File: config.mk
export PLATFORM = asap7
export DESIGN_NAME = qpu_dtcm_mport_ctrl
export DESIGN_NICKNAME = d
export VERILOG_FILES = /design/src/rtl/qpu_lsu_pkg.sv /design/src/rtl/qpu_rsp_fifo.sv /design/src/rtl/qpu_dtcm_mport_ctrl.sv
export SDC_FILE = /design/constraint.sdc
export NUM_CORES = 1
export LEC_CHECK = 0
export ABC_CLOCK_PERIOD_IN_PS = 460
export BUFFER_PORTS_ARGS = -buffer_cell BUFx2_ASAP7_75t_R
export CAP_MARGIN = 20
export CORE_MARGIN = 1.2
export CORE_UTILIZATION = 58
export CORNER = BC
export DETAILED_ROUTE_END_ITERATION = 6
export MAX_ROUTING_LAYER = M5
export PLACE_DENSITY = 0.87
export SYNTH_ARGS = -nofsm -noshare
export SYNTH_HDL_FRONTEND = slang
export SYNTH_SLANG_ARGS = --single-unit
File: constraint.sdc
# times in ps, capacitances in fF
create_clock -name clk -period 460 [get_ports clk]
set_input_delay 69 -clock clk [delete_from_list [all_inputs] [get_ports clk]]
set_output_delay 69 -clock clk [all_outputs]
set_load 2 [all_outputs]
File: src/rtl/qpu_lsu_pkg.sv
// Shared sizing helpers for the LSU/DTCM datapath blocks.
package qpu_lsu_pkg;

   // Width of a channel index; a single channel still gets one bit.
   function automatic int calc_ch_w(input int n_ch);
      return (n_ch > 1) ? $clog2(n_ch) : 1;
   endfunction

   // Number of byte-offset bits dropped to form a word address.
   function automatic int calc_off(input int xlen);
      return (xlen > 8) ? $clog2(xlen / 8) : 0;
   endfunction

endpackage

File: src/rtl/qpu_rsp_fifo.sv
// Synchronous response FIFO with occupancy output; push and pop may coincide even when full.
module qpu_rsp_fifo #(
   parameter int WIDTH = 8,
   parameter int DEPTH = 4,
   localparam int PTR_W = (DEPTH > 1) ? $clog2(DEPTH) : 1,
   localparam int CNT_W = $clog2(DEPTH + 1)
) (
   input  logic             clk,
   input  logic             rst_n,
   input  logic             push_i,
   input  logic [WIDTH-1:0] din_i,
   input  logic             pop_i,
   output logic [WIDTH-1:0] dout_o,
   output logic [CNT_W-1:0] count_o,
   output logic             empty_o
);

   logic [WIDTH-1:0] mem_q [DEPTH];
   logic [PTR_W-1:0] wr_q, wr_d;
   logic [PTR_W-1:0] rd_q, rd_d;
   logic [CNT_W-1:0] cnt_q, cnt_d;
   logic             full;
   logic             do_push;
   logic             do_pop;

   assign full    = (cnt_q == CNT_W'(DEPTH));
   assign empty_o = (cnt_q == '0);
   assign do_pop  = pop_i && !empty_o;
   assign do_push = push_i && (!full || do_pop);
   assign dout_o  = mem_q[rd_q];
   assign count_o = cnt_q;

   // Next pointer and occupancy values, wrapping at DEPTH.
   always_comb begin
      wr_d  = wr_q;
      rd_d  = rd_q;
      cnt_d = cnt_q;
      if (do_push) wr_d = (wr_q == PTR_W'(DEPTH - 1)) ? '0 : wr_q + PTR_W'(1);
      if (do_pop)  rd_d = (rd_q == PTR_W'(DEPTH - 1)) ? '0 : rd_q + PTR_W'(1);
      if (do_push && !do_pop)      cnt_d = cnt_q + CNT_W'(1);
      else if (!do_push && do_pop) cnt_d = cnt_q - CNT_W'(1);
   end

   // Control state: pointers and occupancy, cleared by reset.
   always_ff @(posedge clk or negedge rst_n) begin
      if (!rst_n) begin
         wr_q  <= '0;
         rd_q  <= '0;
         cnt_q <= '0;
      end else begin
         wr_q  <= wr_d;
         rd_q  <= rd_d;
         cnt_q <= cnt_d;
      end
   end

   // Entry storage; contents are don't-care until written.
   always_ff @(posedge clk) begin
      if (do_push) mem_q[wr_q] <= din_i;
   end

endmodule

File: src/rtl/qpu_dtcm_mport_ctrl.sv
// Round-robin multi-channel front end for a single-port synchronous DTCM with in-order tagged responses.
module qpu_dtcm_mport_ctrl
   import qpu_lsu_pkg::*;
#(
   parameter int N_CH      = 2,
   parameter int XLEN      = 32,
   parameter int AW        = 32,
   parameter int DEPTH     = 1024,
   parameter int RSP_DEPTH = 4,
   localparam int RAM_AW   = $clog2(DEPTH)
) (
   input  logic                   clk,
   input  logic                   rst_n,
   input  logic [N_CH-1:0]        cmd_valid,
   output logic [N_CH-1:0]        cmd_ready,
   input  logic [N_CH*AW-1:0]     cmd_addr,
   input  logic [N_CH-1:0]        cmd_read,
   input  logic [N_CH*XLEN-1:0]   cmd_wdata,
   input  logic [N_CH*XLEN/8-1:0] cmd_wmask,
   output logic [N_CH-1:0]        rsp_valid,
   input  logic [N_CH-1:0]        rsp_ready,
   output logic [XLEN-1:0]        rsp_rdata,
   output logic                   rsp_err,
   output logic                   ram_cs,
   output logic                   ram_we,
   output logic [RAM_AW-1:0]      ram_addr,
   output logic [XLEN/8-1:0]      ram_wem,
   output logic [XLEN-1:0]        ram_din,
   input  logic [XLEN-1:0]        ram_dout,
   output logic                   active
);

   localparam int CH_W  = calc_ch_w(N_CH);
   localparam int OFF   = calc_off(XLEN);
   localparam int BW    = XLEN / 8;
   localparam int CNT_W = $clog2(RSP_DEPTH + 1);
   localparam logic [AW:0]    ADDR_LIM   = (AW + 1)'(DEPTH * BW);
   localparam logic [CNT_W:0] CREDIT_MAX = (CNT_W + 1)'(RSP_DEPTH);

   typedef struct packed {
      logic [CH_W-1:0] ch;
      logic [XLEN-1:0] rdata;
      logic            err;
   } rsp_entry_t;

   logic [CH_W-1:0]  ptr_q;
   logic [CH_W-1:0]  cand;
   logic [CH_W-1:0]  gnt_ch;
   logic             gnt_any;
   logic [AW-1:0]    g_addr;
   logic             g_err;
   logic             g_read;
   logic             credit;
   logic             hs;
   logic [CNT_W-1:0] fifo_cnt;
   logic [CNT_W:0]   cnt;
   logic             fifo_empty;
   logic             pop;
   logic             s1_vld_q;
   logic [CH_W-1:0]  s1_ch_q;
   logic             s1_read_q;
   logic             s1_err_q;
   rsp_entry_t       push_ent;
   rsp_entry_t       head;

   // Pick the first requesting channel at or after the round-robin pointer.
   always_comb begin
      gnt_any = 1'b0;
      gnt_ch  = '0;
      cand    = '0;
      for (int k = 0; k < N_CH; k++) begin
         cand = CH_W'((int'(ptr_q) + k) % N_CH);
         if (!gnt_any && cmd_valid[cand]) begin
            gnt_any = 1'b1;
            gnt_ch  = cand;
         end
      end
   end

   // Credit excludes a same-cycle pop so cmd_ready never depends on rsp_ready.
   assign cnt       = {1'b0, fifo_cnt} + {{CNT_W{1'b0}}, s1_vld_q};
   assign credit    = (cnt < CREDIT_MAX);
   assign hs        = gnt_any && credit;
   assign cmd_ready = hs ? (N_CH'(1) << gnt_ch) : '0;

   assign g_addr   = cmd_addr[gnt_ch*AW +: AW];
   assign g_read   = cmd_read[gnt_ch];
   assign g_err    = ({1'b0, g_addr} >= ADDR_LIM);
   assign ram_cs   = hs && !g_err;
   assign ram_we   = hs && !g_err && !g_read;
   assign ram_addr = g_addr[RAM_AW+OFF-1:OFF];
   assign ram_wem  = cmd_wmask[gnt_ch*BW +: BW];
   assign ram_din  = cmd_wdata[gnt_ch*XLEN +: XLEN];

   // Arbiter pointer and s1 valid: advance past the winner on each handshake.
   always_ff @(posedge clk or negedge rst_n) begin
      if (!rst_n) begin
         ptr_q    <= '0;
         s1_vld_q <= 1'b0;
      end else begin
         s1_vld_q <= hs;
         if (hs) ptr_q <= (gnt_ch == CH_W'(N_CH - 1)) ? '0 : gnt_ch + CH_W'(1);
      end
   end

   // s1 payload, qualified by s1_vld_q so it needs no reset.
   always_ff @(posedge clk) begin
      if (hs) begin
         s1_ch_q   <= gnt_ch;
         s1_read_q <= g_read;
         s1_err_q  <= g_err;
      end
   end

   assign push_ent.ch    = s1_ch_q;
   assign push_ent.rdata = (s1_read_q && !s1_err_q) ? ram_dout : '0;
   assign push_ent.err   = s1_err_q;

   qpu_rsp_fifo #(
      .WIDTH($bits(rsp_entry_t)),
      .DEPTH(RSP_DEPTH)
   ) u_rsp_fifo (
      .clk     (clk),
      .rst_n   (rst_n),
      .push_i  (s1_vld_q),
      .din_i   (push_ent),
      .pop_i   (pop),
      .dout_o  (head),
      .count_o (fifo_cnt),
      .empty_o (fifo_empty)
   );

   assign pop       = !fifo_empty && rsp_ready[head.ch];
   assign rsp_valid = fifo_empty ? '0 : (N_CH'(1) << head.ch);
   assign rsp_rdata = fifo_empty ? '0 : head.rdata;
   assign rsp_err   = !fifo_empty && head.err;
   assign active    = (|cmd_valid) || s1_vld_q || !fifo_empty;

endmodule
* Word-level counts from Yosys, hierarchy flattened
Memories as Yosys holds them, arrays and structs flattened.
Cells that the tools add are included.
** Storage, ports and cells
- Input bits :: 176
- Memory bits (writable) :: 136
- Register bits :: 12
- Memories kept :: 1
- Word-level logic and storage cells :: 78
- Output and inout bits :: 86
** Cells by class
- Reduce and logical (&&, ||, !) cells :: 25
- Shifts and indexed selects :: 5
- Eq/ne operators :: 3
- Add/subtract/negate cells :: 7
- $lt $le $gt $ge :: 6
- Mux-type cells :: 23
** Memories
- u_rsp_fifo.mem_q :: words 4, bits a word 34, read ports 1, clocked after memory_dff 0, write ports 1, line qpu_rsp_fifo.sv:18 : logic [WIDTH-1:0] mem_q [DEPTH];
** Operators by type and width (count)
- indexed part select 64 x 7 -> 32 bit :: 2
- 2-to-1 mux 32 bit :: 2
- greater-or-equal comparator 32 x 13 -> 1 bit, second input constant :: 1
- 2-to-1 mux 1 bit :: 15
- logical AND 1 bit :: 11
- logical NOT 1 bit :: 8
- less-than comparator 1 x 2 -> 1 bit, second input constant :: 4
- 2-to-1 mux 2 bit :: 4
- indexed part select 8 x 4 -> 4 bit :: 1
- 2-to-1 mux 3 bit :: 2
- adder 2 x 1 -> 2 bit, second input constant :: 2
- adder 3 x 1 -> 4 bit :: 1
- equality test 2 bit, second input constant :: 2
- less-than comparator 4 x 3 -> 1 bit, second input constant :: 1
- left shift 1 x 1 -> 2 bit, first input constant :: 2
- adder 3 x 1 -> 3 bit, second input constant :: 1
- equality test 3 bit, second input constant :: 1
- logical NOT 3 bit :: 1
- logical OR 1 bit :: 3
- subtractor 3 x 1 -> 3 bit, second input constant :: 1
- adder 1 bit, second input constant :: 2
- nonzero test 2 bit :: 1
- OR reduction 2 bit :: 1

* Depth between registers and ports, before layout
Gate-level depths: netlist (run 1).
- Depth after elaboration :: 11
- Mapped depth :: 12
- Depth with buffers taken out :: 10

* Modules after synthesis
Synthesis (run 1) repeated with hierarchy kept, for this count alone.
** Second synthesis, totals
- Cell total of the unflattened synthesis :: 999
- Area, all modules :: 118.842 um2
** Modules (own cells, without submodules)
- qpu_rsp_fifo :: times used 1, area each 96.826 um2, sequential area each 42.311 um2, cells an instance 760
- qpu_dtcm_mport_ctrl :: times used 1, area each 22.016 um2, sequential area each 1.633 um2, cells an instance 239

* Least setup slack after synthesis (run 1)
Ideal clock, no wire load.
- Path kind :: flip-flop to flip-flop
- Start point :: reg u_rsp_fifo.rd_q[1]
- End point :: reg u_rsp_fifo.cnt_q[1] (netlist: u_rsp_fifo.count_o[1])
- Path slack :: 174.8 ps
- Setup time :: 14.7 ps
- Data arrival time :: 270.5 ps
- Stages on the path, launching flop included :: 10
- Clock period less this slack :: 285.2 ps
- Buffers on the path :: 0
- Required time :: 445.3 ps
- Path through :: DFFASRHQNx1 INVx2 OA211x2 OAI21x1 AOI21x1 OR3x1 INVx1 FAx1 AND4x1 AO211x2
** On the way
- Elaborated cells between the ends (all ways) :: 13
- Those cells by class :: mux (3); reduce/logical (9); memory (1)
** RTL lines
- from (decl) :: line qpu_rsp_fifo.sv:20 : logic [PTR_W-1:0] rd_q, rd_d;
- from (signal assigned) :: line qpu_rsp_fifo.sv:52 : rd_q <= rd_d;
- memory (4 x 34 bit) *
- 2-to-1 mux 1 bit (not written as such) * (2 in a row) :: line qpu_dtcm_mport_ctrl.sv:133 : assign pop = !fifo_empty && rsp_ready[head.ch];
- logical AND 1 bit * :: line qpu_dtcm_mport_ctrl.sv:133
- logical AND 1 bit * :: line qpu_rsp_fifo.sv:28 : assign do_pop = pop_i && !empty_o;
- logical OR 1 bit :: line qpu_rsp_fifo.sv:29 : assign do_push = push_i && (!full || do_pop);
- logical AND 1 bit :: line qpu_rsp_fifo.sv:29
- logical AND 1 bit * :: line qpu_rsp_fifo.sv:40 : if (do_push && !do_pop) cnt_d = cnt_q + CNT_W'(1);
- 2-to-1 mux 3 bit * :: line qpu_rsp_fifo.sv:40
- net u_rsp_fifo.cnt_d[1] :: line qpu_rsp_fifo.sv:21 : logic [CNT_W-1:0] cnt_q, cnt_d;
- to (signal assigned) :: line qpu_rsp_fifo.sv:53 : cnt_q <= cnt_d;
- to (decl) :: line qpu_rsp_fifo.sv:21
The timed path passes the listed nets; every way through them passes the cells marked *. The select of a mux whose other input is x is not followed.
A chain may end at the register's enable or synchronous reset.

* Worst setup path in the final report (run 1)
- Start point :: reg u_rsp_fifo.rd_q[0]
- End point :: out rsp_rdata[22]
** On the way
- Longest elaborated chain between the ends :: 2
** Ends and longest elaborated chain
- memory (4 x 34 bit)
- 2-to-1 mux 32 bit :: line qpu_dtcm_mport_ctrl.sv:135 : assign rsp_rdata = fifo_empty ? '0 : head.rdata;
- to (decl) :: line qpu_dtcm_mport_ctrl.sv:22 : output logic [XLEN-1:0] rsp_rdata,
Every way passes these cells.

==> results.json, run 1 <==
{
  "cts_resized": 0,
  "post-route-min-period_ps": 374,
  "area_growth_pct": 18.9,
  "remaining_drc_errors": 0,
  "setup_viol": 0,
  "synth_cell_type_count": 29,
  "rrSetupSlack_ps": 120,
  "p_leak_nw": 84.4,
  "p_int_mw": 2.34,
  "most-common-layout-cells": "BUFx2 (259), NAND2x1 (207), OA21x2 (170)",
  "cts_tree": "done",
  "cp.required_ps": 391,
  "port_buffers": 257,
  "synth.cell_area_um2": 116,
  "max_slew.worst_pin.slew_ps": 216,
  "slew_violations": 0,
  "p_seq_frac": 0.339,
  "finalHoldViolations": 0,
  "worstPathArrival_ps": 305,
  "initial_core_util": 0.600,
  "relSlewSlack": 0.325,
  "clockRootBuffer": "BUFx4",
  "num_antenna_cells": 0,
  "grt_use_m3": 0.220,
  "combPwrFrac": 0.524,
  "die_w_um": 16.6,
  "setup_slack_ps": 85.5,
  "crit_path_top_delay_cell": "DFFASRHQNx1",
  "ys_seq_area_frac": 0.378,
  "ir_drop_mv": 6.29,
  "finish.utilization": 0.713,
  "vias": 8906,
  "cts.htree.levels": 4,
  "track_usage": 0.146,
  "grt_max_degree": 133,
  "postSynthAreaPerCell_um2": 0.123,
  "rsz0062_at_grt": "no",
  "clock_sinks": 148,
  "place.gp.congestion": 0.663,
  "die_h_um": 16.6,
  "max_stage_delay_ps": 62,
  "worstSetupStartpointType": "register",
  "use_m2": 0.231,
  "gr-total-overflow": 0,
  "drv_cap": 0,
  "die_area_um2": 274,
  "hold_buffers": 0,
  "hold_class": "input port to async pin",
  "layout_commonest_cell": "BUFx2",
  "drive_above_1_share": 0.513,
  "ys.flop_type": "DFFHQNx1",
  "synth.yosys.warnings": 1,
  "synth_cells": 943,
  "grt_pass1_wl_um": 4050,
  "p_sw_frac": 0.342,
  "layout.nets": 1340,
  "ys_async_sr_fraction": 0.0608,
  "rows": 51,
  "post-dp-hpwl_um": 1840,
  "end_kind": "output pin",
  "r2r_cells": 9,
  "cp_max_fo": 132,
  "ios": 262,
  "viasPerCell": 6.97,
  "finClkSkew_ps": 3.90,
  "grt_pass1_vias": 8485,
  "clk_latency_ps": 62,
  "cts_setup_buffers": 0,
  "fin_crit_sh": 0.814,
  "top_usage_layer": "M2",
  "pwr-share-clk": 0.137,
  "fmax_mhz": 2670,
  "place_area_um2": 133,
  "r2r-start": "u_rsp_fifo.count_o[0]$_DFFE_PN0P_",
  "place_ws_ps": 123,
  "grtUsagem4": 0.0560,
  "drt_wl_total_um": 2570,
  "drtPass1Iterations": 4,
  "critical_path.cell_chain": "BUFx6f > OA211x2 > OA21x2 > BUFx2",
  "clockBufferDepth": 2,
  "power.density_mw_per_mm2": 25700,
  "drtAntennaViolNets": 0,
  "drt-initial-drc-count": 212,
  "synth_seq_cells": 148,
  "clk_pin_slew_ps": 11,
  "final_area_um2": 138,
  "wl_per_cell_um": 2.01,
  "status": "complete, no violations",
  "critPathKind": "register to output pin",
  "switchingPower_mw": 1.22,
  "core_um2": 194,
  "r2r_end": "u_rsp_fifo.count_o[1]$_DFFE_PN0P_",
  "setup-tns-final_ps": 0,
  "cts_made_buffers": 17,
  "power_mw": 3.55
}
worst max-delay path, delay by kind of cell (launching register included):
kind / cells / cell delay (ps)
buffers and inverters: 2 / 66
flip-flops: 1 / 62
AO/OA/AOI/OAI: 2 / 72
logic make-up after synthesis:
group	synth area share
simple gates	0.247
compound gates	0.280
buf+inv	0.0869
flops	0.378
xor+xnor	0.00689
fa+ha+maj	0.00175
other cells	0.000376
power by group through the flow:
stage / registers (mW) / clock network, mW / logic [mW]
CTS: 1.21 / 0.490 / 1.86
global placement: 1.22 / 0 / 1.84
detailed placement: 1.22 / 0 / 1.85
floorplan: 1.20 / 0 / 1.61
global route: 1.22 / 0.506 / 1.95
finish: 1.21 / 0.487 / 1.86
worst max-delay path by stage:
stage | from | endpoint | cells after the start
final | u_rsp_fifo.rd_q[0]$_DFFE_PN0P_ | rsp_rdata[22] | 4
after global routing | u_rsp_fifo.rd_q[0]$_DFFE_PN0P_ | rsp_rdata[22] | 4
after CTS | u_rsp_fifo.rd_q[0]$_DFFE_PN0P_ | rsp_rdata[6] | 5
after detailed placement | u_rsp_fifo.count_o[0]$_DFFE_PN0P_ | u_rsp_fifo.count_o[1]$_DFFE_PN0P_ | 9
after global placement | u_rsp_fifo.count_o[0]$_DFFE_PN0P_ | u_rsp_fifo.count_o[1]$_DFFE_PN0P_ | 9
after floorplan | u_rsp_fifo.rd_q[1]$_DFFE_PN0P_ | u_rsp_fifo.count_o[1]$_DFFE_PN0P_ | 9
final cells by class:
class / instances / area, µm²
Tie cell: 9 / 0.394
Inverter: 83 / 3.65
Sequential cell: 148 / 43.9
Tap cell: 102 / 2.97
Multi-Input combinational cell: 637 / 62.3
Timing Repair Buffer: 267 / 19.8
Clock inverter: 6 / 0.437
Clock buffer: 25 / 4.88
Fill cell: 999 / 55.7
per-layer routing:
layer	up-vias	wire length, µm
M1	3574	-
M2	4624	927
M3	593	1210
M4	115	306
M5	0	123
M6	0	0
M7	-	0
flip-flops by register name, indices dropped and copies added (netlist names):
signal	count
u_rsp_fifo.mem_q	136
u_rsp_fifo.count_o	3
u_rsp_fifo.rd_q	2
u_rsp_fifo.wr_q	2
ptr_q	1
s1_ch_q	1
s1_err_q	1
s1_read_q	1
s1_vld_q	1
synth_stat cells (all sizes together), types with 3 or more instances:
library cell / count / area, µm²
INV: 83 / 3.65
OR5: 4 / 0.467
AOI21: 7 / 0.816
NAND2: 207 / 18.1
AO21: 49 / 4.29
OA21: 170 / 17.4
AND2: 52 / 4.55
BUF: 74 / 6.47
OA211: 69 / 8.05
AND3: 36 / 3.15
OR3: 8 / 0.700
XNOR2: 5 / 0.802
OAI21: 3 / 0.350
DFFASRHQN: 9 / 3.41
AO31: 4 / 0.933
DFFHQN: 139 / 40.5
NOR2: 4 / 0.350
OR4: 10 / 1.02
stage by stage:
| stage | hold WS (ps) | cells |
|---|---|---|
| 4_1_cts | 4.26 | 1277 |
| 6_report | 5.17 | 1277 |
| 5_1_grt | 3.39 | 1277 |
| 2_1_floorplan | 35.1 | 951 |
| 3_5_place_dp | 37.0 | 1246 |
| 3_3_place_gp | 36.2 | 1246 |
(Power assumes the default switching activity.)
==> inputs of run 2 (changes only) <==
--- a/config.mk
+++ b/config.mk
@@ -5,15 +5,15 @@
 export SDC_FILE = /design/constraint.sdc
 export NUM_CORES = 1
 export LEC_CHECK = 0
-export ABC_CLOCK_PERIOD_IN_PS = 460
+export ABC_CLOCK_PERIOD_IN_PS = 330
 export BUFFER_PORTS_ARGS = -buffer_cell BUFx2_ASAP7_75t_R
 export CAP_MARGIN = 20
 export CORE_MARGIN = 1.2
-export CORE_UTILIZATION = 58
+export CORE_UTILIZATION = 49
 export CORNER = BC
 export DETAILED_ROUTE_END_ITERATION = 6
 export MAX_ROUTING_LAYER = M5
-export PLACE_DENSITY = 0.87
+export PLACE_DENSITY = 0.78
 export SYNTH_ARGS = -nofsm -noshare
 export SYNTH_HDL_FRONTEND = slang
 export SYNTH_SLANG_ARGS = --single-unit
==> constraint.sdc (replaced) <==
# times in ps, capacitances in fF
create_clock -name clk -period 330 [get_ports clk]
set_input_delay 49.5 -clock clk [delete_from_list [all_inputs] [get_ports clk]]
set_output_delay 49.5 -clock clk [all_outputs]
set_load 2 [all_outputs]
==> run 2 against run 1 <==
Effect of this change:
- global-route usage is 1.5 points lower
- first-iteration DRC count is 48% lower
- routed wire length is 4.0% higher
==> results.json, run 2 (synthesis results as in run 1) <==
{
  "status": "complete, no violations",
  "grt_max_degree": 73,
  "viasPerCell": 6.84,
  "track_usage": 0.131,
  "die_w_um": 17.8,
  "p_sw_frac": 0.337,
  "regArea_um2": 43.9,
  "cts_tree": "done",
  "most-common-layout-cells": "BUFx2 (262), NAND2x1 (207), OA21x2 (170)",
  "final_area_um2": 142,
  "p_seq_frac": 0.327,
  "initial_core_util": 0.502,
  "grtUsagem4": 0.0526,
  "r2r_cells": 9,
  "num_antenna_cells": 0,
  "layout.nets": 1360,
  "die_area_um2": 317,
  "cts_made_buffers": 17,
  "switchingPower_mw": 1.72,
  "port_buffers": 257,
  "finClkSkew_ps": 3.42,
  "setup_viol": 0,
  "place.gp.congestion": 0.702,
  "layout_commonest_cell": "BUFx2",
  "drt_wl_total_um": 2670,
  "clockBufferDepth": 2,
  "clk_latency_ps": 62,
  "p_leak_nw": 87.8,
  "drtAntennaViolNets": 0,
  "slew_violations": 0,
  "die_h_um": 17.8,
  "pwr-share-clk": 0.153,
  "setup-tns-final_ps": 0,
  "ir_drop_mv": 10.4,
  "critical_path.cell_chain": "BUFx5 > NAND2x1 > OA211x2 > OA21x2 > BUFx2",
  "rows": 56,
  "largest_reg_flops": 136,
  "combPwrFrac": 0.519,
  "grt_pass1_vias": 8563,
  "fmax_mhz": 3040,
  "drtPass1Iterations": 3,
  "worstPathArrival_ps": 280,
  "nFillCells": 1223,
  "grt_use_m3": 0.201,
  "worstSetupStartpointType": "register",
  "gr-total-overflow": 0,
  "cp_max_fo": 72,
  "core_um2": 232,
  "top_register": "u_rsp_fifo.mem_q",
  "top_usage_layer": "M2",
  "area_growth_pct": 21.6,
  "ios": 262,
  "clk_pin_slew_ps": 12,
  "post-dp-hpwl_um": 1950,
  "relSlewSlack": 0.532,
  "max_slew.worst_pin.slew_ps": 150,
  "cts.htree.levels": 4,
  "cp.required_ps": 281,
  "max_stage_delay_ps": 57,
  "use_m2": 0.209,
  "crit_path_top_delay_cell": "DFFASRHQNx1",
  "fin_crit_sh": 0.997,
  "remaining_drc_errors": 0,
  "wl_per_cell_um": 2.04,
  "post-route-min-period_ps": 329,
  "drt-initial-drc-count": 110,
  "rsz0062_at_grt": "no",
  "clockRootBuffer": "BUFx4",
  "grt_pass1_wl_um": 4130,
  "critPathKind": "register to output pin",
  "drive_above_1_share": 0.521,
  "drv_cap": 0,
  "clock_sinks": 148,
  "finalHoldViolations": 0,
  "place_area_um2": 135,
  "multi_input_area_um2": 62.3,
  "p_int_mw": 3.38,
  "vias": 8935,
  "power.density_mw_per_mm2": 36000,
  "end_kind": "output pin",
  "hold_class": "input port to async pin"
}
[run 2: changes by cell type in the layout (fill, tap and decap cells not counted)]
cell and delta:
BUFx3 +11, BUFx6f +4, BUFx2 +3, INVx3 -3, BUFx24 +2, BUFx12 +1
BUFx4f +1, BUFx5 +1
[run 2: final cells by class]
class / instances / area share
multi-input combinational: 637 / 0.440
sequential: 148 / 0.310
timing repair buffer: 287 / 0.154
clock buffer: 28 / 0.0423
inverter: 83 / 0.0257
tap: 112 / 0.0231
tie: 9 / 0.00278
clock inverter: 3 / 0.00154
[run 2: final timing paths]
path                                                start                                 to  slack [ps]
max in group asynchronous                           rst_n  u_rsp_fifo.count_o[0]$_DFFE_PN0P_         305
max                        u_rsp_fifo.rd_q[0]$_DFFE_PN0P_                       rsp_rdata[7]           1
min in group clk                              cmd_read[1]                s1_read_q$_DFFE_PP_          15
max reg2reg                u_rsp_fifo.rd_q[0]$_DFFE_PN0P_  u_rsp_fifo.count_o[1]$_DFFE_PN0P_          61
min                                                 rst_n                  ptr_q$_DFFE_PN0P_           9
min reg2reg                           s1_read_q$_DFFE_PP_                s1_read_q$_DFFE_PP_          37
[run 2: stage by stage]
step	cells	hold WS, ps	power (mW)	util	worst slack [ps]
finish	1307	9.20	5.09	0.611	0.985
floorplan	951	32.6	3.92	-	44.8
CTS	1304	1.07	5.10	0.609	6.06
global route	1307	7.17	5.27	0.611	0.445
global placement	1271	36.9	4.31	0.582	61.8
detailed placement	1271	37.5	4.33	0.582	56.9
[run 2: per-layer routing]
| metal | routed length [µm] | vias to the layer above | part of all wire |
|---|---|---|---|
| M2 | 1010 | 4633 | 0.38 |
| M7 | 0 | - | 0 |
| M4 | 312 | 92 | 0.12 |
| M3 | 1250 | 596 | 0.47 |
| M1 | - | 3614 | - |
| M5 | 98 | 0 | 0.037 |
| M6 | 0 | 0 | 0 |
[run 2: what timing repair did]
action                     CTS  global route
setup buffers                0             2
resized for setup            1             4
setup endpoints to repair    9            23
hold endpoints to repair     9             1
pin swaps                    0             3
hold buffers                 2             1
[run 2: power by group through the flow]
| stage | logic, mW | clock network, mW | registers (mW) |
|---|---|---|---|
| 3_5_place_dp | 2.63 | 0 | 1.69 |
| 4_1_cts | 2.64 | 0.787 | 1.67 |
| 3_3_place_gp | 2.62 | 0 | 1.69 |
| 5_1_grt | 2.77 | 0.807 | 1.69 |
| 2_1_floorplan | 2.25 | 0 | 1.67 |
| 6_report | 2.64 | 0.781 | 1.67 |
[run 2: critical path: cells and delay by family, from the launching register on]
kind	cells	cell delay [ps]
AO/OA/AOI/OAI	2	39
flip-flops	1	57
AND/OR/NAND/NOR	1	28
buffers and inverters	2	57
==> inputs of run 3 (changes only) <==
--- a/config.mk
+++ b/config.mk
@@ -9,11 +9,12 @@
 export BUFFER_PORTS_ARGS = -buffer_cell BUFx2_ASAP7_75t_R
 export CAP_MARGIN = 20
 export CORE_MARGIN = 1.2
-export CORE_UTILIZATION = 49
+export CORE_UTILIZATION = 38
 export CORNER = BC
 export DETAILED_ROUTE_END_ITERATION = 6
 export MAX_ROUTING_LAYER = M5
-export PLACE_DENSITY = 0.78
+export PLACE_DENSITY = 0.64
 export SYNTH_ARGS = -nofsm -noshare
 export SYNTH_HDL_FRONTEND = slang
 export SYNTH_SLANG_ARGS = --single-unit
+export TNS_END_PERCENT = 100
==> run 3 against run 2 <==
Effect of this change:
- routed wire length up 3.2%
- die area rose by 25%
- maximum frequency is 0.15% lower
- non-clock buffer count grew 3
- setup slack got worse by 0.51 ps
- total power shrank 1.1%
- core utilization is 14 points lower
- count of clock-buffer cells in the layout fell by 5
- clock skew rose by 1.1 ps
- via count decreased by 0.13%
- first-iteration DRC count up 52%
- combinational power is essentially flat
- largest cell class unchanged
==> results.json, run 3 (synthesis results as in run 1) <==
{
  "power.density_mw_per_mm2": 35500,
  "area_growth_pct": 22.0,
  "fmax_mhz": 3030,
  "power_mw": 5.04,
  "finish.utilization": 0.471,
  "finalHoldViolations": 0,
  "ios": 262,
  "layout.nets": 1363,
  "hold_class": "input port to async pin",
  "drtAntennaViolNets": 0,
  "setup-tns-final_ps": 0,
  "clockRootBuffer": "BUFx4",
  "cp_top_family": "flip-flops",
  "most-common-layout-cells": "BUFx2 (260), NAND2x1 (207), OA21x2 (170)",
  "layout_commonest_cell": "BUFx2",
  "crit_path_top_delay_cell": "DFFASRHQNx1",
  "num_antenna_cells": 0,
  "regArea_um2": 43.9,
  "clk_pin_slew_ps": 13,
  "largest_reg_flops": 136,
  "critical_path_buf_inv_count": 2,
  "max_slew.worst_pin.slew_ps": 129,
  "die_h_um": 19.9,
  "initial_core_util": 0.386,
  "relSlewSlack": 0.597,
  "place.gp.congestion": 0.618,
  "setup_viol": 0,
  "drt_wl_total_um": 2760,
  "rsz0062_at_grt": "no",
  "drtPass1Iterations": 4,
  "gr-total-overflow": 0,
  "max_stage_delay_ps": 66,
  "place_area_um2": 136,
  "worstPathArrival_ps": 280,
  "track_usage": 0.110,
  "core_um2": 301,
  "remaining_drc_errors": 0,
  "slew_violations": 0,
  "drive_above_1_share": 0.523,
  "fin_crit_sh": 0.999,
  "final_area_um2": 142,
  "die_area_um2": 396,
  "nFillCells": 1569,
  "port_buffers": 257,
  "clk_latency_ps": 63,
  "cp.required_ps": 281,
  "critPathKind": "register to output pin",
  "rows": 64,
  "worstSetupStartpointType": "register",
  "end_kind": "output pin",
  "drt-initial-drc-count": 167,
  "post-route-min-period_ps": 330,
  "clock_sinks": 148,
  "wl_per_cell_um": 2.08,
  "grt_max_degree": 81,
  "multi_input_area_um2": 62.3,
  "die_w_um": 19.9,
  "post-dp-hpwl_um": 1990,
  "top_register": "u_rsp_fifo.mem_q",
  "grt_pass1_wl_um": 4230,
  "cts_tree": "done",
  "drv_cap": 0,
  "cp_max_fo": 80,
  "ir_drop_mv": 8.98,
  "worst_hold_slack_ps": 8.81,
  "critical_path.cell_chain": "BUFx6f > NAND2x1 > OA211x2 > OA21x2 > BUFx2",
  "viasPerCell": 6.72,
  "cts_made_buffers": 17,
  "status": "complete, no violations",
  "finClkSkew_ps": 4.50,
  "grt_pass1_vias": 8481,
  "clockBufferDepth": 2,
  "p_leak_nw": 87.9,
  "vias": 8923,
  "cts.htree.levels": 4
}
run 3: path summary, 6_finish.rpt:
check | start | endpoint | slack (ps) | depth (start not counted)
min | rst_n | s1_vld_q$_DFF_PN0_ | 9 | 3
min reg2reg | s1_read_q$_DFFE_PP_ | s1_read_q$_DFFE_PP_ | 37 | 1
max | u_rsp_fifo.rd_q[0]$_DFFE_PN0P_ | rsp_rdata[11] | 0.5 | 5
max reg2reg | u_rsp_fifo.rd_q[0]$_DFFE_PN0P_ | u_rsp_fifo.count_o[1]$_DFFE_PN0P_ | 54 | 9
max in group asynchronous | rst_n | u_rsp_fifo.wr_q[1]$_DFFE_PN0P_ | 306 | 3
min in group clk | cmd_valid[1] | s1_vld_q$_DFF_PN0_ | 16 | 2
run 3: layout make-up:
type	count	share of cell area
inverters	83	0.0257
clock buffers	23	0.0356
multi-input cells	637	0.439
tie cells	9	0.00277
well taps	128	0.0263
flip-flops and latches	148	0.310
repair buffers	290	0.156
clock inverters	9	0.00493
run 3: power by group:
group | total [mW] | switching, mW | internal, mW | leakage, nW
logic | 2.64 | 1.15 | 1.49 | 60.4
registers | 1.67 | 0.298 | 1.38 | 22.2
clock network | 0.728 | 0.279 | 0.449 | 5.38
run 3: stage by stage:
stage / instances / setup slack [ps]
global placement: 1291 / 55.5
floorplan: 951 / 44.8
CTS: 1326 / 5.78
detailed placement: 1292 / 58.0
finish: 1327 / 0.476
global route: 1327 / 0.0676
run 3: repair_timing:
action / 4_1_cts / 5_1_grt
gates resized for setup: 0 / 2
hold buffers: 2 / 1
setup endpoints to repair: 0 / 12
setup buffers: 0 / 0
hold endpoints to repair: 9 / 1
run 3: worst register-to-register path, stage by stage, from the launching register on:
cell         delay, ps
DFFASRHQNx1         66
NAND2x1              9
OA211x2             32
OR3x1               27
AOI21x1             18
OR3x1               19
INVx1               10
FAx1                36
AND4x1              28
AO211x2             18
run 3: per-layer routing:
| layer | wire, µm | part of all wire | track usage | vias up |
|---|---|---|---|---|
| M7 | 0 | 0 | - | - |
| M5 | 72 | 0.026 | 0.0195 | 0 |
| M6 | 0 | 0 | - | 0 |
| M2 | 1090 | 0.40 | 0.182 | 4704 |
| M4 | 357 | 0.13 | 0.0529 | 72 |
| M1 | - | - | - | 3621 |
| M3 | 1230 | 0.45 | 0.162 | 526 |
